This design was run with modified .lib files in place of the original ASAP7 PDK's. Gate delays, capacitances and power were changed (see the excerpt below), so these are not the results of the original ASAP7. The PDK's .lef, .gds and wire RC files are unchanged.

$ cat src/rtl/load_store_unit.sv
// Load/store unit: single-outstanding request initiator for a word-addressed data memory.
// Sub-word loads extract and extend a lane; sub-word stores do read-modify-write.
module load_store_unit #(
  parameter int unsigned ADDR_BITS = 10
) (
  input  logic        clk,
  input  logic        rst_n,
  input  logic        req_valid,
  output logic        req_ready,
  input  logic        req_write,
  input  logic [1:0]  req_size,
  input  logic        req_signed,
  input  logic [31:0] req_addr,
  input  logic [31:0] req_wdata,
  output logic        resp_valid,
  output logic [31:0] resp_rdata,
  output logic        resp_misaligned,
  output logic        resp_oob,
  output logic [31:0] mem_address,
  output logic [31:0] mem_write_data,
  output logic        mem_write,
  output logic        mem_read,
  input  logic [31:0] mem_read_data
);

  typedef enum logic [1:0] {
    S_IDLE  = 2'd0,
    S_READ  = 2'd1,
    S_WRITE = 2'd2,
    S_RESP  = 2'd3
  } state_t;

  localparam logic [1:0] SZ_BYTE = 2'b00;
  localparam logic [1:0] SZ_HALF = 2'b01;
  localparam logic [1:0] SZ_WORD = 2'b10;

  state_t      r_state;
  state_t      w_next;

  logic        r_write;
  logic [1:0]  r_size;
  logic        r_signed;
  logic [31:0] r_addr;
  logic [31:0] r_wdata;
  logic [31:0] r_mem_wdata;
  logic [31:0] r_rdata;
  logic        r_mis;
  logic        r_oob;

  logic        w_accept;
  logic        w_mis;
  logic        w_oob;
  logic [4:0]  w_shamt;
  logic [31:0] w_lane;
  logic [31:0] w_load_val;
  logic [31:0] w_mask;
  logic [31:0] w_merged;

  assign w_accept = req_valid & req_ready;

  // Request checks on the live request; only meaningful at the accept edge.
  always_comb begin
    w_mis = 1'b0;
    case (req_size)
      SZ_BYTE: w_mis = 1'b0;
      SZ_HALF: w_mis = req_addr[0];
      SZ_WORD: w_mis = (req_addr[1:0] != 2'b00);
      default: w_mis = 1'b1;
    endcase
  end

  assign w_oob = ((req_addr >> ADDR_BITS) != '0);

  // Lane shift is valid for halves/words too because accepted requests are aligned.
  assign w_shamt = {r_addr[1:0], 3'b000};
  assign w_lane  = mem_read_data >> w_shamt;

  always_comb begin
    w_load_val = w_lane;
    case (r_size)
      SZ_BYTE: w_load_val = {{24{r_signed & w_lane[7]}}, w_lane[7:0]};
      SZ_HALF: w_load_val = {{16{r_signed & w_lane[15]}}, w_lane[15:0]};
      default: w_load_val = w_lane;
    endcase
  end

  always_comb begin
    w_mask = '0;
    case (r_size)
      SZ_BYTE: w_mask = 32'h0000_00FF << w_shamt;
      SZ_HALF: w_mask = 32'h0000_FFFF << w_shamt;
      default: w_mask = '1;
    endcase
  end

  assign w_merged = (mem_read_data & ~w_mask) | ((r_wdata << w_shamt) & w_mask);

  // State register
  always_ff @(posedge clk) begin
    if (!rst_n) begin
      r_state <= S_IDLE;
    end else begin
      r_state <= w_next;
    end
  end

  // Next-state logic
  always_comb begin
    w_next = r_state;
    case (r_state)
      S_IDLE: begin
        if (w_accept) begin
          if (w_mis || w_oob) begin
            w_next = S_RESP;
          end else if (req_write && (req_size == SZ_WORD)) begin
            w_next = S_WRITE;
          end else begin
            w_next = S_READ;
          end
        end
      end
      S_READ:  w_next = r_write ? S_WRITE : S_RESP;
      S_WRITE: w_next = S_RESP;
      S_RESP:  w_next = S_IDLE;
      default: w_next = S_IDLE;
    endcase
  end

  // Latched request and datapath registers
  always_ff @(posedge clk) begin
    if (!rst_n) begin
      r_write     <= 1'b0;
      r_size      <= '0;
      r_signed    <= 1'b0;
      r_addr      <= '0;
      r_wdata     <= '0;
      r_mem_wdata <= '0;
      r_rdata     <= '0;
      r_mis       <= 1'b0;
      r_oob       <= 1'b0;
    end else begin
      if (w_accept) begin
        r_write  <= req_write;
        r_size   <= req_size;
        r_signed <= req_signed;
        r_addr   <= req_addr;
        r_wdata  <= req_wdata;
        r_rdata  <= '0;
        r_mis    <= w_mis;
        r_oob    <= w_oob & ~w_mis;
        if (req_write && (req_size == SZ_WORD)) begin
          r_mem_wdata <= req_wdata;
        end
      end else if (r_state == S_READ) begin
        if (r_write) begin
          r_mem_wdata <= w_merged;
        end else begin
          r_rdata <= w_load_val;
        end
      end
    end
  end

  // Output logic; handshake and memory strobes are gated by reset combinationally
  always_comb begin
    req_ready       = 1'b0;
    mem_read        = 1'b0;
    mem_write       = 1'b0;
    resp_valid      = 1'b0;
    resp_misaligned = 1'b0;
    resp_oob        = 1'b0;
    case (r_state)
      S_IDLE:  req_ready = rst_n;
      S_READ:  mem_read  = rst_n;
      S_WRITE: mem_write = rst_n;
      S_RESP: begin
        resp_valid      = 1'b1;
        resp_misaligned = r_mis;
        resp_oob        = r_oob;
      end
      default: req_ready = 1'b0;
    endcase
  end

  assign resp_rdata     = r_rdata;
  assign mem_address    = {r_addr[31:2], 2'b00};
  assign mem_write_data = r_mem_wdata;

endmodule

$ cat config.mk
export PLATFORM = asap7
export DESIGN_NAME = load_store_unit
export DESIGN_NICKNAME = d
export VERILOG_FILES = /design/src/rtl/load_store_unit.sv
export SDC_FILE = /design/constraint.sdc
export NUM_CORES = 1
export LEC_CHECK = 0
export CAP_MARGIN = 20
export CORE_MARGIN = 0.75
export CORE_UTILIZATION = 50
export CORNER = TC
export CTS_CLUSTER_DIAMETER = 5
export DETAILED_ROUTE_END_ITERATION = 10
export DONT_BUFFER_PORTS = 1
export PLACE_DENSITY_LB_ADDON = 0.15
export RECOVER_POWER = 25
export SYNTH_ARGS = -nofsm -noshare
export SYNTH_HDL_FRONTEND = slang
export SYNTH_SLANG_ARGS = --single-unit
export TC_NLDM_LIB_FILES = /design/modified/asap7sc7p5t_AO_RVT_TT_nldm_211120.lib /design/modified/asap7sc7p5t_INVBUF_RVT_TT_nldm_220122.lib /design/modified/asap7sc7p5t_OA_RVT_TT_nldm_211120.lib /design/modified/asap7sc7p5t_SIMPLE_RVT_TT_nldm_211120.lib /design/modified/asap7sc7p5t_SEQ_RVT_TT_nldm_220123.lib
$ cat constraint.sdc
# times in ps, capacitances in fF
create_clock -name clk -period 374 [get_ports clk]
set_clock_uncertainty 20 [all_clocks]
set_input_delay 74.8 -clock clk [delete_from_list [all_inputs] [get_ports clk]]
set_output_delay 74.8 -clock clk [all_outputs]
set_load 0.5 [all_outputs]
$ cat asap7_excerpts/config.mk
# Excerpt of asap7/config.mk
# A value set with ?= is a default, which the design's own settings replace.
export DONT_USE_CELLS          = *x1p*_ASAP7* *xp*_ASAP7*
export DONT_USE_CELLS          += SDF* ICG*
export MIN_ROUTING_LAYER       ?= M2
export MIN_CLK_ROUTING_LAYER   ?= M4
export MAX_ROUTING_LAYER       ?= M7
$ cat asap7_excerpts/tech.lef
# Excerpt of asap7/lef/asap7_tech_1x_201209.lef
LAYER M2
  TYPE ROUTING ;
  DIRECTION HORIZONTAL ;
  WIDTH 0.018 ;
  PITCH 0.045 0.036 ;
END M2
LAYER M3
  TYPE ROUTING ;
  DIRECTION VERTICAL ;
  PITCH 0.036 ;
  WIDTH 0.018 ;
END M3
LAYER M4
  TYPE ROUTING ;
  DIRECTION HORIZONTAL ;
  PITCH 0.048 ;
  WIDTH 0.024 ;
END M4
LAYER M5
  TYPE ROUTING ;
  DIRECTION VERTICAL ;
  PITCH 0.048 ;
  WIDTH 0.024 ;
END M5
LAYER M6
  TYPE ROUTING ;
  DIRECTION HORIZONTAL ;
  PITCH 0.064 ;
  WIDTH 0.032 ;
END M6
LAYER M7
  TYPE ROUTING ;
  DIRECTION VERTICAL ;
  PITCH 0.064 ;
  WIDTH 0.032 ;
  TYPE ROUTING ;
  DIRECTION VERTICAL ;
END M7
# Excerpt of asap7/lef/asap7sc7p5t_28_R_1x_220121a.lef
SITE asap7sc7p5t
  CLASS CORE ;
  SIZE 0.054 BY 0.270 ;
END asap7sc7p5t
$ cat asap7_excerpts/setRC.tcl
# Excerpt of asap7/setRC.tcl
# kohm/um and fF/um, for estimates until the routed wires are extracted.
set_layer_rc -layer M2 -resistance 4.62311E-02 -capacitance 1.84542E-01
set_layer_rc -layer M3 -resistance 3.63251E-02 -capacitance 1.53955E-01
set_layer_rc -layer M4 -resistance 2.03083E-02 -capacitance 1.89434E-01
set_layer_rc -layer M5 -resistance 1.93005E-02 -capacitance 1.71593E-01
set_layer_rc -layer M6 -resistance 1.18619E-02 -capacitance 1.76146E-01
set_layer_rc -layer M7 -resistance 1.25311E-02 -capacitance 1.47030E-01
set_wire_rc -signal -resistance 3.23151E-02 -capacitance 1.73323E-01
set_wire_rc -clock -resistance 5.13971E-02 -capacitance 1.44549E-01
$ cat asap7_excerpts/modified/cells.lib
/* Modified .lib (not the original ASAP7 values) */
/* Excerpt of the modified library that the flow read. It holds, for a selection of cell families,
   the type with the most instances after synthesis of run 1. It also covers part of the worst setup
   path after layout of run 1. Delay tables are given for some arcs of that path, cut to the rows
   and columns near its slews and loads. Of an arc's conditions, only those that set its delay on
   the path are kept. The other tables are samples, cut to their first index points. All files have
   the units and conditions of the first. Other cells, attributes and tables are omitted. */
/* /design/modified/asap7sc7p5t_AO_RVT_TT_nldm_211120.lib (modified) */
library (asap7sc7p5t_AO_RVT_TT_nldm_211120) {
  delay_model : table_lookup;
  capacitive_load_unit (1,ff);
  leakage_power_unit : "1pW";
  time_unit : "1ps";
  voltage_unit : "1V";
  nom_voltage : 0.7;
  lu_table_template (delay_template_7x7_x1) {
    variable_1 : input_net_transition;
    variable_2 : total_output_net_capacitance;
  }
  power_lut_template (power_template_7x7_x1) {
    variable_1 : input_transition_time;
    variable_2 : total_output_net_capacitance;
  }
  cell (AO21x1_ASAP7_75t_R) {
    area : 0.08748;
    leakage_power () {
      value : 156.52;
    }
    pin (Y) {
      direction : output;
      function : "(A1 * A2) + (B)";
      max_capacitance : 46.08;
      internal_power () {
        related_pin : "B";
        when : "(!A1 * !A2)";
        rise_power (power_template_7x7_x1) {
          index_1 ("5, 10");
          index_2 ("0.72, 1.44");
          values ( \
            "0.122297, 0.127202", \
            "0.117264, 0.121892" \
          );
        }
      }
    }
    pin (A1) {
      direction : input;
      capacitance : 0.689471;
      rise_capacitance : 0.689471;
      fall_capacitance : 0.678874;
    }
    pin (A2) {
      direction : input;
      capacitance : 0.706825;
      rise_capacitance : 0.706825;
      fall_capacitance : 0.706316;
    }
    pin (B) {
      direction : input;
      capacitance : 0.707714;
      rise_capacitance : 0.699992;
      fall_capacitance : 0.707714;
    }
  }
  cell (AO221x1_ASAP7_75t_R) {
    area : 0.1458;
    pin (Y) {
      direction : output;
      function : "(A1 * A2) + (B1 * B2) + (C)";
      max_capacitance : 46.08;
      timing () {
        related_pin : "C";
        timing_sense : positive_unate;
        timing_type : combinational;
        when : "(A1 * !A2 * !B1 * !B2)";
        cell_rise (delay_template_7x7_x1) {
          index_1 ("80, 160, 320");
          index_2 ("0.72, 1.44");
          values ( \
            "39.8385, 43.5988", \
            "51.2495, 55.2631", \
            "66.1802, 70.7888" \
          );
        }
      }
    }
    pin (A1) {
      direction : input;
      capacitance : 0.585168;
      rise_capacitance : 0.576502;
      fall_capacitance : 0.585168;
    }
    pin (A2) {
      direction : input;
      capacitance : 0.542631;
      rise_capacitance : 0.539886;
      fall_capacitance : 0.542631;
    }
    pin (B1) {
      direction : input;
      capacitance : 0.642117;
      rise_capacitance : 0.64188;
      fall_capacitance : 0.642117;
    }
    pin (B2) {
      direction : input;
      capacitance : 0.601343;
      rise_capacitance : 0.601343;
      fall_capacitance : 0.594462;
    }
    pin (C) {
      direction : input;
      capacitance : 0.597256;
      rise_capacitance : 0.589312;
      fall_capacitance : 0.597256;
    }
  }
  cell (AO32x1_ASAP7_75t_R) {
    area : 0.11664;
    pin (Y) {
      direction : output;
      function : "(A1 * A2 * A3) + (B1 * B2)";
      max_capacitance : 46.08;
      timing () {
        related_pin : "B1";
        timing_sense : positive_unate;
        timing_type : combinational;
        when : "(A1 * A2 * !A3 * B2)";
        cell_rise (delay_template_7x7_x1) {
          index_1 ("10, 20, 40");
          index_2 ("0.72, 1.44, 2.88");
          values ( \
            "26.8373, 31.1903, 38.5253", \
            "30.2421, 34.5576, 41.9114", \
            "36.3846, 40.7859, 48.178" \
          );
        }
      }
    }
    pin (A1) {
      direction : input;
      capacitance : 0.622975;
      rise_capacitance : 0.618154;
      fall_capacitance : 0.622975;
    }
    pin (A2) {
      direction : input;
      capacitance : 0.516921;
      rise_capacitance : 0.516921;
      fall_capacitance : 0.512346;
    }
    pin (A3) {
      direction : input;
      capacitance : 0.577005;
      rise_capacitance : 0.577005;
      fall_capacitance : 0.571703;
    }
    pin (B1) {
      direction : input;
      capacitance : 0.549383;
      rise_capacitance : 0.549383;
      fall_capacitance : 0.549366;
    }
    pin (B2) {
      direction : input;
      capacitance : 0.497405;
      rise_capacitance : 0.497405;
      fall_capacitance : 0.490388;
    }
  }
}
/* /design/modified/asap7sc7p5t_INVBUF_RVT_TT_nldm_220122.lib (modified) */
library (asap7sc7p5t_INVBUF_RVT_TT_nldm_211120) {
  lu_table_template (delay_template_7x7_x1) {
    variable_1 : input_net_transition;
    variable_2 : total_output_net_capacitance;
  }
  cell (BUFx2_ASAP7_75t_R) {
    area : 0.0729;
    leakage_power () {
      value : 218.282;
    }
    pin (Y) {
      direction : output;
      function : "A";
      max_capacitance : 92.16;
      timing () {
        related_pin : "A";
        timing_sense : positive_unate;
        timing_type : combinational;
        cell_rise (delay_template_7x7_x1) {
          index_1 ("10, 20");
          index_2 ("1.44, 2.88");
          values ( \
            "17.9913, 21.1121", \
            "21.0973, 24.2392" \
          );
        }
      }
    }
    pin (A) {
      direction : input;
      capacitance : 0.673192;
      rise_capacitance : 0.673192;
      fall_capacitance : 0.67313;
    }
  }
  cell (BUFx6f_ASAP7_75t_R) {
    area : 0.1458;
    pin (Y) {
      direction : output;
      function : "A";
      max_capacitance : 184.32;
      timing () {
        related_pin : "A";
        timing_sense : positive_unate;
        timing_type : combinational;
        cell_rise (delay_template_7x7_x1) {
          index_1 ("10, 20, 40, 80");
          index_2 ("46.08, 92.16");
          values ( \
            "44.2409, 73.5649", \
            "47.2679, 76.5355", \
            "52.1869, 81.5135", \
            "58.8708, 88.1447" \
          );
        }
      }
    }
    pin (A) {
      direction : input;
      capacitance : 1.51562;
      rise_capacitance : 1.51413;
      fall_capacitance : 1.51562;
    }
  }
  cell (INVx1_ASAP7_75t_R) {
    area : 0.04374;
    leakage_power () {
      value : 105.899;
    }
    pin (Y) {
      direction : output;
      function : "!A";
      max_capacitance : 46.08;
      timing () {
        related_pin : "A";
        timing_sense : negative_unate;
        timing_type : combinational;
        cell_rise (delay_template_7x7_x1) {
          index_1 ("5, 10, 20");
          index_2 ("0.72, 1.44, 2.88");
          values ( \
            "4.97315, 7.0857, 11.2144", \
            "6.26354, 8.36345, 12.4653", \
            "8.3471, 10.9934, 15.2385" \
          );
        }
      }
    }
    pin (A) {
      direction : input;
      capacitance : 0.663323;
      rise_capacitance : 0.663323;
      fall_capacitance : 0.663022;
    }
  }
}
/* /design/modified/asap7sc7p5t_OA_RVT_TT_nldm_211120.lib (modified) */
library (asap7sc7p5t_OA_RVT_TT_nldm_211120) {
  lu_table_template (delay_template_7x7_x1) {
    variable_1 : input_net_transition;
    variable_2 : total_output_net_capacitance;
  }
  power_lut_template (power_template_7x7_x1) {
    variable_1 : input_transition_time;
    variable_2 : total_output_net_capacitance;
  }
  cell (OA211x2_ASAP7_75t_R) {
    area : 0.11664;
    leakage_power () {
      value : 315.308;
    }
    pin (Y) {
      direction : output;
      function : "(A1 * B * C) + (A2 * B * C)";
      max_capacitance : 92.16;
      timing () {
        related_pin : "A1";
        timing_sense : positive_unate;
        timing_type : combinational;
        cell_rise (delay_template_7x7_x1) {
          index_1 ("5, 10");
          index_2 ("1.44, 2.88, 5.76");
          values ( \
            "22.4023, 25.9675, 31.92", \
            "23.6022, 27.1719, 33.1173" \
          );
        }
      }
      internal_power () {
        related_pin : "C";
        when : "(!A1 * A2 * B)";
        rise_power (power_template_7x7_x1) {
          index_1 ("5, 10, 20");
          index_2 ("1.44, 2.88");
          values ( \
            "0.1861, 0.192213", \
            "0.184151, 0.190401", \
            "0.182763, 0.188534" \
          );
        }
      }
    }
    pin (A1) {
      direction : input;
      capacitance : 0.512497;
      rise_capacitance : 0.507279;
      fall_capacitance : 0.512497;
    }
    pin (A2) {
      direction : input;
      capacitance : 0.542753;
      rise_capacitance : 0.542484;
      fall_capacitance : 0.542753;
    }
    pin (B) {
      direction : input;
      capacitance : 0.413503;
      rise_capacitance : 0.413503;
      fall_capacitance : 0.406926;
    }
    pin (C) {
      direction : input;
      capacitance : 0.424677;
      rise_capacitance : 0.424677;
      fall_capacitance : 0.415649;
    }
  }
}
/* /design/modified/asap7sc7p5t_SIMPLE_RVT_TT_nldm_211120.lib (modified) */
library (asap7sc7p5t_SIMPLE_RVT_TT_nldm_211120) {
  lu_table_template (delay_template_7x7_x1) {
    variable_1 : input_net_transition;
    variable_2 : total_output_net_capacitance;
  }
  cell (AND2x2_ASAP7_75t_R) {
    area : 0.08748;
    leakage_power () {
      value : 178.245;
    }
    pin (Y) {
      direction : output;
      function : "(A * B)";
      max_capacitance : 92.16;
    }
    pin (A) {
      direction : input;
      capacitance : 0.531659;
      rise_capacitance : 0.531659;
      fall_capacitance : 0.517113;
    }
    pin (B) {
      direction : input;
      capacitance : 0.578954;
      rise_capacitance : 0.578627;
      fall_capacitance : 0.578954;
    }
  }
  cell (AND4x1_ASAP7_75t_R) {
    area : 0.10206;
    pin (Y) {
      direction : output;
      function : "(A * B * C * D)";
      max_capacitance : 46.08;
      timing () {
        related_pin : "B";
        timing_sense : positive_unate;
        timing_type : combinational;
        cell_rise (delay_template_7x7_x1) {
          index_1 ("40, 80");
          index_2 ("2.88, 5.76, 11.52");
          values ( \
            "40.151, 50.7831, 70.7049", \
            "46.0619, 56.8655, 76.9872" \
          );
        }
      }
    }
    pin (A) {
      direction : input;
      capacitance : 0.654082;
      rise_capacitance : 0.652809;
      fall_capacitance : 0.654082;
    }
    pin (B) {
      direction : input;
      capacitance : 0.607773;
      rise_capacitance : 0.607773;
      fall_capacitance : 0.595286;
    }
    pin (C) {
      direction : input;
      capacitance : 0.604234;
      rise_capacitance : 0.604234;
      fall_capacitance : 0.589699;
    }
    pin (D) {
      direction : input;
      capacitance : 0.624557;
      rise_capacitance : 0.624557;
      fall_capacitance : 0.610282;
    }
  }
  cell (NAND2x1_ASAP7_75t_R) {
    area : 0.08748;
    leakage_power () {
      value : 129.554;
    }
    pin (Y) {
      direction : output;
      function : "(!A) + (!B)";
      max_capacitance : 46.08;
      timing () {
        related_pin : "A";
        timing_sense : negative_unate;
        timing_type : combinational;
        cell_rise (delay_template_7x7_x1) {
          index_1 ("5, 10");
          index_2 ("0.72, 1.44, 2.88");
          values ( \
            "9.96202, 12.8076, 18.3579", \
            "11.6088, 14.5478, 20.0796" \
          );
        }
      }
    }
    pin (A) {
      direction : input;
      capacitance : 1.30704;
      rise_capacitance : 1.30704;
      fall_capacitance : 1.25924;
    }
    pin (B) {
      direction : input;
      capacitance : 1.30724;
      rise_capacitance : 1.30527;
      fall_capacitance : 1.30724;
    }
  }
  cell (NOR2x1_ASAP7_75t_R) {
    area : 0.08748;
    leakage_power () {
      value : 132.942;
    }
    pin (Y) {
      direction : output;
      function : "(!A * !B)";
      max_capacitance : 46.08;
      timing () {
        related_pin : "A";
        timing_sense : negative_unate;
        timing_type : combinational;
        cell_rise (delay_template_7x7_x1) {
          index_1 ("5, 10, 20");
          index_2 ("0.72, 1.44");
          values ( \
            "6.45732, 8.40936", \
            "7.50346, 9.4709", \
            "9.16443, 11.3537" \
          );
        }
      }
    }
    pin (A) {
      direction : input;
      capacitance : 0.921251;
      rise_capacitance : 0.886644;
      fall_capacitance : 0.921251;
    }
    pin (B) {
      direction : input;
      capacitance : 0.935806;
      rise_capacitance : 0.935806;
      fall_capacitance : 0.933533;
    }
  }
  cell (OR2x2_ASAP7_75t_R) {
    area : 0.08748;
    leakage_power () {
      value : 282.35;
    }
    pin (Y) {
      direction : output;
      function : "(A) + (B)";
      max_capacitance : 92.16;
      timing () {
        related_pin : "A";
        timing_sense : positive_unate;
        timing_type : combinational;
        cell_rise (delay_template_7x7_x1) {
          index_1 ("5, 10");
          index_2 ("1.44, 2.88, 5.76");
          values ( \
            "20.5591, 24.3079, 31.0141", \
            "22.5194, 26.2859, 32.9952" \
          );
        }
      }
    }
    pin (A) {
      direction : input;
      capacitance : 0.577657;
      rise_capacitance : 0.564822;
      fall_capacitance : 0.577657;
    }
    pin (B) {
      direction : input;
      capacitance : 0.593671;
      rise_capacitance : 0.593671;
      fall_capacitance : 0.592297;
    }
  }
  cell (TIELOx1_ASAP7_75t_R) {
    area : 0.04374;
    leakage_power () {
      value : 2.23505;
    }
    pin (L) {
      direction : output;
      function : "0";
    }
  }
}
/* /design/modified/asap7sc7p5t_SEQ_RVT_TT_nldm_220123.lib (modified) */
library (asap7sc7p5t_SEQ_RVT_TT_nldm_220123) {
  lu_table_template (delay_template_7x7) {
    variable_1 : input_net_transition;
    variable_2 : total_output_net_capacitance;
  }
  power_lut_template (passive_power_template_7x1) {
    variable_1 : input_transition_time;
  }
  cell (DFFHQNx1_ASAP7_75t_R) {
    area : 0.2916;
    leakage_power () {
      value : 241.224;
    }
    pin (QN) {
      direction : output;
      function : "IQN";
      max_capacitance : 46.08;
      timing () {
        related_pin : "CLK";
        timing_sense : non_unate;
        timing_type : rising_edge;
        cell_rise (delay_template_7x7) {
          index_1 ("5, 10, 20, 40");
          index_2 ("5.76, 11.52");
          values ( \
            "51.1017, 67.646", \
            "52.3135, 68.8579", \
            "54.5954, 71.1396", \
            "58.3785, 74.9322" \
          );
        }
      }
    }
    pin (CLK) {
      direction : input;
      capacitance : 0.574431;
      rise_capacitance : 0.574105;
      fall_capacitance : 0.574431;
      internal_power () {
        when : "(!D * !QN)";
        fall_power (passive_power_template_7x1) {
          index_1 ("5, 10");
          values ( \
            "0.665651, 0.66167" \
          );
        }
      }
    }
    pin (D) {
      direction : input;
      capacitance : 0.676175;
      rise_capacitance : 0.676175;
      fall_capacitance : 0.672404;
    }
    ff (IQN,IQNN) {
      clocked_on : "CLK";
      next_state : "!D";
    }
  }
}
The following results are with the modified .lib, not the original.
==> Use of the excerpt's cells after synthesis of run 1 <==
{ "synth_cell_usage": {"columns": ["cell_type", "n", "total_area_um2"], "rows": [
  ["INVx1", 138, 6.036],
  ["DFFHQNx1", 136, 39.658],
  ["AO21x1", 108, 9.448],
  ["BUFx2", 94, 6.853],
  ["OA211x2", 65, 7.582],
  ["NAND2x1", 63, 5.511],
  ["AND2x2", 50, 4.374],
  ["AO221x1", 32, 4.666],
  ["NOR2x1", 19, 1.662],
  ["AO32x1", 15, 1.750],
  ["OR2x2", 10, 0.875],
  ["AND4x1", 1, 0.102],
  ["TIELOx1", 1, 0.044],
  ["types not in the excerpt (15)", 163, 17.904],
  ["total", 895, 106.463]
]} }

==> Slew, load and delay along the final worst setup path of run 1 <==
Loads are pin plus wire capacitance. Wire resistance can move a delay away from a plain table lookup.
{ "layout_launch": {"path_type": "reg-to-reg", "launch_clock_arrival_ps": 86.2} }
{ "layout_path_arcs": {"columns": ["cell_type", "pins", "edge_in_out", "input_wire_delay_ps", "input_slew_ps", "load_fF", "cell_delay_ps"], "rows": [
  ["DFFHQNx1", "CLK -> QN", "rise -> rise", 0.0, 16.2, 9.30, 63.2],
  ["AND4x1", "B -> Y", "rise -> rise", 1.4, 66.6, 4.15, 48.6],
  ["BUFx6f", "A -> Y", "rise -> rise", 0.6, 39.7, 74.83, 57.7],
  ["AO221x1", "C -> Y", "rise -> rise", 29.6, 150.0, 0.70, 49.7],
  ["AO32x1", "B1 -> Y", "rise -> rise", 0.1, 16.1, 0.86, 29.7],
  ["BUFx2", "A -> Y", "rise -> rise", 0.1, 17.5, 0.84, 19.0]
]} }
{ "layout_path_end": {"arrival_time_ps": 385.8, "t_required_ps": 431.7, "setup_slack_ps": 46.0} }

The following results are with the modified .lib, not the original.
==> impl_results.md, run 1 <==
* Outcome: finished, final reports clean
* Worst hold slack at 2.50 ps
* Worst path required time at 432 ps
* Top_reg_cell synth: DFFHQNx1
* Crit-path leading delay family: compound AO/OA/AOI/OAI gates
* Die Y at 16.1 um
* Comb pwr share at 21.1%
* Slowest cell on crit path: DFFHQNx1
* Ys Warns at 1
* Antenna viol nets, final at 0
* Leak Pwr at 162 nW
* Pwr Total at 1.36 mW
* Mapped Cells at 895
* ANT cells at 0
* Clock power share at 35.8%
* Final WL at 2850 um
* Site row count at 53
* Mapped cell area at 106 um2
* DIE AREA at 259 um2
* Crit-path max cell delay at 63 ps
* Starting Density at 51.0%
* Final period util at 87.7%
* Avg WL per Cell at 2.58 um
* Drt drc at 0
* First-pass GRT wire length at 4270 um
* P_sw at 0.378 mW
* Post-route minimum period at 328 ps
* CP max FO at 93
* Total Routing Usage GR at 13.1%
* Cell Area, Placed at 104 um2
* CP endpoint kind: flip-flop
* Setup slack at placement at 61.0 ps
* Slew Limit Fails at 0
* Hold Path Class: in -> reg
* Root Buffer Master: BUFx4
* Unrepaired setup endpoints after global routing: no
* Setup crit start: r_state[0]$_SDFFE_PN0P_
* Cell Pwr Density at 11300 mW/mm2
* H-tree lvl count at 4
* Drt initial violations at 307
* # Max-Cap Violations at 0
* CP arrival at 386 ps
* Worst skew pair latency at 91 ps
* Reg2reg start: r_state[0]$_SDFFE_PN0P_
* Pint at 0.984 mW
* Post-synthesis register bit count at 136
* Fmax at 3050 MHz
* Worst setup path class: reg -> reg
* Longest Clk Path Bufs at 2
* IO Count at 205
* Clock-pin slew on the worst setup and hold paths at 17 ps
* Largest net degree at the start of global routing at 94
* Placer Congestion at 0.566
* Post_cts resized at 0
* CTS buffer count at 17
* Vias per Instance at 7.84
* Nets at 1093
* Most common cell in the netlist: INVx1
* Via count at 8691
* Ys async rst share at 0%
* Share of cells above drive strength 1 at 39.4%
* Sw frac at 27.8%
* Register-to-register setup slack at 46 ps
* Top post-synthesis cells by area: DFFHQNx1 (37%), AO21x1 (8.9%), OA211x2 (7.1%)
* Post-DP HPWL at 1930 um
* Hold_sp: req_wdata[11]
* CTS tree: done
* DR pass1 iterations at 4
* Top cell type by total area after synthesis: DFFHQNx1
* Synthesized area per cell at 0.119 um2
* Worst-margin pin slew at 164 ps
* Clk sinks at 136
* Final Cell Area at 121 um2
* Flop pwr share at 43.2%
* Final setup vio count at 0
* WP buf/inv at 2
* Most common library cells after synthesis: INVx1 (138), DFFHQNx1 (136), AO21x1 (108)
* Grt ovf at 0
* Width of the die at 16.1 um
* Synth unique cells at 28
* Share of the synthesized area in the top cell type at 37.3%
* Rel. slew slack at 48.8%
* Core Footprint at 209 um2
* Critical-path cell list: AND4x1 > BUFx6f > AO221x1 > AO32x1 > BUFx2
* Worst Setup Start Kind: flip-flop
* Final hold vios at 0
* Peak VDD IR at 0.00386 V
* Vias in the first global route at 7986
* Post-layout worst setup margin at 46.0 ps
* Area Growth Syn to Fin at 13.6%
* Sequential area share after synthesis at 37.3%
* Number of I/O port buffers at 0
* TNS Setup at 0 ps
[area by class of cell]
class,instances,area [um2]
fill,1130,87.7
multi-input combinational,518,53.2
sequential,136,39.7
timing repair buffer,177,13.4
inverter,138,6.04
clock buffer,21,4.36
tap,106,3.09
clock inverter,10,1.09
tie,2,0.0875
[registers in the layout (all words and copies together) (netlist names)]
name	count
r_addr	32
r_mis	1
r_state	2
resp_rdata	32
r_size	2
r_wdata	32
mem_write_data	32
r_write	1
r_oob	1
r_signed	1
[per-layer routing]
metal	part of all wire (%)	global-route usage [%]	wire, um	vias to the layer above
M7	0	0	0	-
M5	6.1	5.22	173	0
M1	-	-	-	3236
M3	47	25.5	1330	729
M4	12	5.02	355	158
M2	35	28.2	994	4568
M6	0	0	0	0
[final timing paths]
kind,to,cells past startpoint
max reg2reg,mem_write_data[8]$_SDFFE_PN0P_,5
min reg2reg,mem_write_data[29]$_SDFFE_PN0P_,2
min,mem_write_data[11]$_SDFFE_PN0P_,2
max,mem_write_data[8]$_SDFFE_PN0P_,5
[timing repair]
item	in CTS	in global routing
hold endpoints to repair	97	32
setup buffers	0	0
hold buffers	138	26
[metrics by stage]
stage                     instances  utilization, %
after floorplan                 896               -
after global placement          913            49.6
after detailed placement        913            49.6
after CTS                      1082            57.1
after global routing           1108            58.0
final                          1108            58.0
[logic make-up (layout without fill, tap and decap cells)]
group	Yosys count	count (layout)	synth area share [%]
AO/OA/AOI/OAI	307	307	32.3
buffers and inverters	240	346	12.8
AND/OR/NAND/NOR	211	211	17.7
flip-flops	136	136	37.3
other	1	2	0.0411
[placed cells by master, fill, tap and decap left out, types with 4 or more instances in the layout]
cell	n
BUFx2	164
BUFx6f	6
AO221x1	32
AO21x1	108
AND3x1	50
INVx4	4
OR4x1	5
OR2x2	10
AO32x1	15
BUFx3	7
INVx1	139
OA22x2	10
AND2x2	50
OR3x1	7
OA21x2	46
DFFHQNx1	136
OA211x2	65
AO22x1	21
BUFx10	16
OA221x2	6
NAND2x1	63
NOR2x1	19
[power by group through the flow]
stage	Clock, mW	Combinational (mW)	Sequential (mW)
finish	0.487	0.287	0.588
floorplan	0	0.243	0.599
CTS	0.488	0.280	0.588
global placement	0	0.244	0.604
global route	0.502	0.299	0.589
detailed placement	0	0.246	0.605
Note: power is estimated with default switching activity, not from simulation.
==> run 2, diff against run 1 <==
Clock period 374 ps to 268 ps, I/O delays scaled along.
The following results are with the modified .lib, not the original.
==> run 2 against run 1 <==
Effect of this change:
- the run now ends with setup timing unresolved
- sequential share of layout area decreased by 3.2 points
- critical endpoint is now resp_misaligned
- utilization rose by 6.2 points
- largest cell class unchanged
- worst setup slack worse by 50 ps
- sequential power rose by 39%
==> impl_results.md, run 2 (synthesized netlist as in run 1, its figures left out) <==
* ANT cells at 0
* Vias in the first global route at 8554
* DIE AREA at 259 um2
* Util after Layout at 64.2%
* Worst-margin pin slew at 147 ps
* Worst hold slack at 3.58 ps
* Hold_sp: mem_read_data[13]
* Leak Pwr at 186 nW
* Clock-pin slew on the worst setup and hold paths at 18 ps
* Unrepaired setup endpoints after global routing: yes
* Worst skew pair latency at 89 ps
* Rel. slew slack at 53.9%
* Die Y at 16.1 um
* Slowest cell on crit path: DFFHQNx1
* Total Routing Usage GR at 13.4%
* Commonest non-fill, non-tap cell in the layout: BUFx2
* WP buf/inv at 1
* CP endpoint kind: output port
* Slew Limit Fails at 0
* Crit-path max cell delay at 44 ps
* Placer Congestion at 0.570
* Area Growth Syn to Fin at 25.8%
* Worst path required time at 194 ps
* CTS buffer count at 17
* Fmax at 3670 MHz
* Nets at 1238
* Longest Clk Path Bufs at 2
* DR pass1 iterations at 4
* Cell Area, Placed at 107 um2
* Worst setup path class: reg -> out
* Post-route minimum period at 272 ps
* Hold Path Class: in -> reg
* Fill cells at 1081
* Drt initial violations at 325
* First-pass GRT wire length at 4420 um
* Vias per Instance at 7.52
* CTS tree: done
* CP max FO at 4
* Share of cells above drive strength 1 at 47.6%
* Antenna viol nets, final at 0
* Worst R2R Path Depth at 7
* Number of I/O port buffers at 0
* # Max-Cap Violations at 0
* Peak VDD IR at 0.00491 V
* Critical-path cell list: BUFx3 > OR2x6 > NOR2x1
* Width of the die at 16.1 um
* Site row count at 53
* Drt drc at 0
* Starting Density at 51.0%
* H-tree lvl count at 4
* Outcome: complete, but fails checks
* Cell Pwr Density at 14700 mW/mm2
* Core Footprint at 209 um2
* Reg2reg start: r_state[0]$_SDFFE_PN0P_
* Final Cell Area at 134 um2
* Final hold vios at 0
* Final setup vio count at 4
* Root Buffer Master: BUFx4
* Post-layout worst setup margin at -4.49 ps
* Worst Setup Start Kind: flip-flop
* IO Count at 205
* Post-DP HPWL at 2000 um
* CP arrival at 199 ps
* Clk sinks at 136
* Via count at 9433
* Avg WL per Cell at 2.42 um
* Commonest non-fill, non-tap cells in the layout: BUFx2 (277), INVx1 (137), DFFHQNx1 (134), AO21x1 (108), OA211x2 (65)
* Crit-path leading delay family: flip-flops
* Grt ovf at 0
* Largest net degree at the start of global routing at 86
* Setup crit start: r_state[1]$_SDFFE_PN0P_
* Hold Path Stages at 3
* Final WL at 3040 um
* Worst path depth at 3
* Final period util at 102%
* Violated checks: setup timing
## run 2: changes by cell type in the layout (fill, tap and decap cells not counted), moves of 2 or more
cell,before,now
BUFx6f,6,17
DFFHQNx1,136,134
INVx1,139,137
INVx4,4,1
DFFHQNx2,0,2
BUFx10,16,18
BUFx2,164,277
BUFx8,2,4
BUFx3,7,24
CKINVDCx6p67,0,2
## run 2: worst register-to-register path, stage by stage (launching register included)
cell and delay [ps]:
DFFHQNx1 43, BUFx3 22, AND4x2 38, BUFx6f 22, BUFx10 26, AND2x2 50
OA21x2 19, OA22x2 20
## run 2: cell type report
| class | instances | area, um2 | share of cell area, % |
|---|---|---|---|
| repair buffers | 322 | 25.5 | 19.0 |
| clock inverters | 11 | 2.00 | 1.49 |
| inverters | 138 | 6.05 | 4.52 |
| tie cells | 2 | 0.0875 | 0.0653 |
| well taps | 106 | 3.09 | 2.31 |
| clock buffers | 21 | 4.21 | 3.15 |
| flip-flops and latches | 136 | 39.7 | 29.6 |
| multi-input cells | 518 | 53.3 | 39.8 |
## run 2: power breakdown
part           switching (mW)  leakage [nW]  internal (mW)
Combinational           0.210           141          0.257
Clock                   0.320          13.0          0.371
Sequential             0.0323          31.9          0.784
## run 2: stage by stage
step / setup WS [ps] / std cells / TNS [ps] / power [mW]
6_report: -4.49 / 1254 / -10.6 / 1.97
2_1_floorplan: -0.693 / 896 / -1.18 / 1.18
3_3_place_gp: -7.16 / 940 / -14.1 / 1.20
5_1_grt: -11.3 / 1254 / -56.3 / 2.02
3_5_place_dp: -9.36 / 940 / -20.1 / 1.21
4_1_cts: -2.65 / 1172 / -7.12 / 1.95
## run 2: metal layers
| metal | share of wire, % | GRT usage, % | up-vias | wire (um) |
|---|---|---|---|---|
| M1 | - | - | 3527 | - |
| M2 | 34 | 28.4 | 4909 | 1020 |
| M3 | 47 | 27.0 | 823 | 1440 |
| M4 | 13 | 5.56 | 174 | 409 |
| M5 | 5.3 | 4.62 | 0 | 161 |
| M6 | 0 | 0 | 0 | 0 |
| M7 | 0 | 0 | - | 0 |
## run 2: path summary, 6_finish.rpt
kind	slack (ps)	to
min reg2reg	30	mem_write_data[25]$_SDFFE_PN0P_
min	4	mem_write_data[13]$_SDFFE_PN0P_
max	-4	resp_misaligned
max reg2reg	-1	mem_write_data[22]$_SDFFE_PN0P_
## run 2: repair_timing
item / 4_1_cts / 5_1_grt
gates cloned: 0 / 1
pin swaps: 0 / 4
hold buffers: 196 / 81
hold endpoints to repair: 121 / 71
setup buffers: 4 / 0
endpoints found under the setup margin: 18 / 63
==> run 3, diff against run 2 <==
Settings changed: BUFFER_PORTS_ARGS set to -buffer_cell BUFx2_ASAP7_75t_R, DONT_BUFFER_PORTS 1 to unset.
The following results are with the modified .lib, not the original.
==> run 3 against run 2 <==
Effect of this change:
- the flow still finishes with violations (setup timing)
- utilization up 2.7 points
- total power rose by 1.5%
- via count decreased by 0.90%
- routed wire length shrank 8.6%
- die area unchanged
- worst setup slack got worse by 18 ps
- worst hold slack better by 0.45 ps
- critical path type unchanged
- critical endpoint is now resp_oob
- largest cell class unchanged
- largest power group unchanged
==> impl_results.md, run 3 (synthesized netlist as in run 1, its figures left out) <==
* Outcome: complete, but fails checks
* Violated checks: setup timing
* Worst path required time at 194 ps
* Worst R2R Path Depth at 8
* Peak VDD IR at 0.00521 V
* Core Footprint at 209 um2
* IO Count at 205
* Nets at 1318
* Pint at 1.45 mW
* Most common cell on crit path: BUFx3
* Area Growth Syn to Fin at 31.0%
* Final setup vio count at 33
* CTS buffer count at 17
* Multi-input gate area at 53.4 um2
* Worst skew pair latency at 87 ps
* Hold Path Class: in -> reg
* Commonest non-fill, non-tap cell in the layout: BUFx2
* Root Buffer Master: BUFx4
* Hold Path Stages at 4
* Pwr Total at 2.00 mW
* Leak Pwr at 202 nW
* Vias in the first global route at 8707
* Commonest non-fill, non-tap cells in the layout: BUFx2 (339), INVx1 (137), DFFHQNx1 (136), AO21x1 (107), OA211x2 (65)
* Setup slack at placement at -26.0 ps
* Clock-pin slew on the worst setup and hold paths at 17 ps
* Cell Pwr Density at 14400 mW/mm2
* Worst Setup Start Kind: flip-flop
* Number of I/O port buffers at 202
* Reg2reg start: r_state[0]$_SDFFE_PN0P_
* Fill cells at 1216
* # Max-Cap Violations at 0
* DR pass1 iterations at 4
* Grt ovf at 0
* CTS tree: done
* Antenna viol nets, final at 0
* First-pass GRT wire length at 4290 um
* Clk sinks at 136
* Util after Layout at 66.9%
* Die Y at 16.1 um
* Register-to-register setup slack at -12 ps
* Sw frac at 27.7%
* P_sw at 0.555 mW
* Placer Congestion at 0.583
* Cell Area, Placed at 123 um2
* FF+latch area at 39.7 um2
* Via count at 9348
* Starting Density at 51.0%
* Post-DP HPWL at 2030 um
* Vias per Instance at 7.01
* Avg WL per Cell at 2.08 um
* Total Routing Usage GR at 12.9%
* Flop pwr share at 40.8%
* Crit-path max cell delay at 46 ps
* Post-layout worst setup margin at -22.9 ps
* Final period util at 109%
* Slew Limit Fails at 0
* Clock power share at 34.2%
* Site row count at 53
* Worst setup path class: reg -> out
* DIE AREA at 259 um2
* Drt initial violations at 207
* TNS Setup at -211 ps
* Worst-margin pin slew at 123 ps
* Largest net degree at the start of global routing at 46
* Hold_sp: req_wdata[29]
* Unrepaired setup endpoints after global routing: yes
* CP arrival at 217 ps
* Final WL at 2780 um
* Longest Clk Path Bufs at 2
* ANT cells at 0
* Comb pwr share at 25.0%
* R2R Path End: mem_write_data[1]$_SDFFE_PN0P_
* Share of cells above drive strength 1 at 50.9%
* Post-route minimum period at 291 ps
* Fmax at 3440 MHz
* CP max FO at 4
* Width of the die at 16.1 um
* Rel. slew slack at 61.6%
* H-tree lvl count at 4
* Final hold vios at 0
* Drt drc at 0
* Slowest cell on crit path: DFFHQNx1
* Final Cell Area at 140 um2
* Critical-path cell list: BUFx3 > OR2x6 > NOR2x1 > BUFx3
* CP endpoint kind: output port
* Hold EP: r_wdata[29]$_SDFFE_PN0P_
## run 3: layout make-up
type,count,share of cell area (%)
Multi-Input combinational cell,518,38.3
Sequential cell,136,28.4
Timing Repair Buffer,402,22.7
Inverter,138,4.36
Clock buffer,22,3.25
Tap cell,106,2.22
Clock inverter,10,0.763
Tie cell,2,0.0627
## run 3: worst max path at each step
stage                                  from                      end  slack [ps]  depth (start not counted)
detailed placement             req_addr[25]  r_state[0]$_SDFFE_PN0P_         -26                          6
finish              r_state[1]$_SDFFE_PN0P_                 resp_oob         -23                          4
global placement               req_addr[25]  r_state[0]$_SDFFE_PN0P_         -23                          6
global route        r_state[1]$_SDFFE_PN0P_               resp_valid         -30                          4
CTS                 r_state[1]$_SDFFE_PN0P_                 resp_oob         -24                          4
floorplan                      req_addr[25]  r_state[0]$_SDFFE_PN0P_        -0.7                          5
## run 3: critical path: cells and delay by family (launching register included)
| kind | cells | cell delay [ps] |
|---|---|---|
| buffers and inverters | 2 | 43 |
| AND/OR/NAND/NOR | 2 | 41 |
| flip-flops | 1 | 46 |
## run 3: timing repair
action,CTS,global route
endpoints found under the setup margin,22,54
pin swaps,2,9
hold endpoints to repair,90,0
gates resized for setup,12,9
hold buffers,140,0
setup buffers,3,0
## run 3: power groups by stage
stage	clock, mW	combinational [mW]	sequential, mW
after floorplan	0	0.340	0.836
after global placement	0	0.453	0.841
after detailed placement	0	0.453	0.841
after CTS	0.690	0.498	0.818
after global routing	0.706	0.521	0.819
final	0.686	0.500	0.817
## run 3: stage by stage
| step | hold WS, ps | cells |
|---|---|---|
| 6_report | 4.02 | 1334 |
| 5_1_grt | 1.43 | 1334 |
| 4_1_cts | 0.0468 | 1334 |
| 3_5_place_dp | 30.5 | 1159 |
| 3_3_place_gp | 30.2 | 1159 |
| 2_1_floorplan | 29.4 | 896 |
## run 3: routing by layer
metal | part of all wire [%] | wire length (um) | GRT usage [%] | vias to the layer above
M5 | 4.5 | 125 | 4.17 | 0
M2 | 37 | 1020 | 29.9 | 4842
M6 | 0 | 0 | 0 | 0
M1 | - | - | - | 3687
M3 | 48 | 1330 | 25.5 | 673
M4 | 11 | 298 | 3.07 | 146
M7 | 0 | 0 | 0 | -
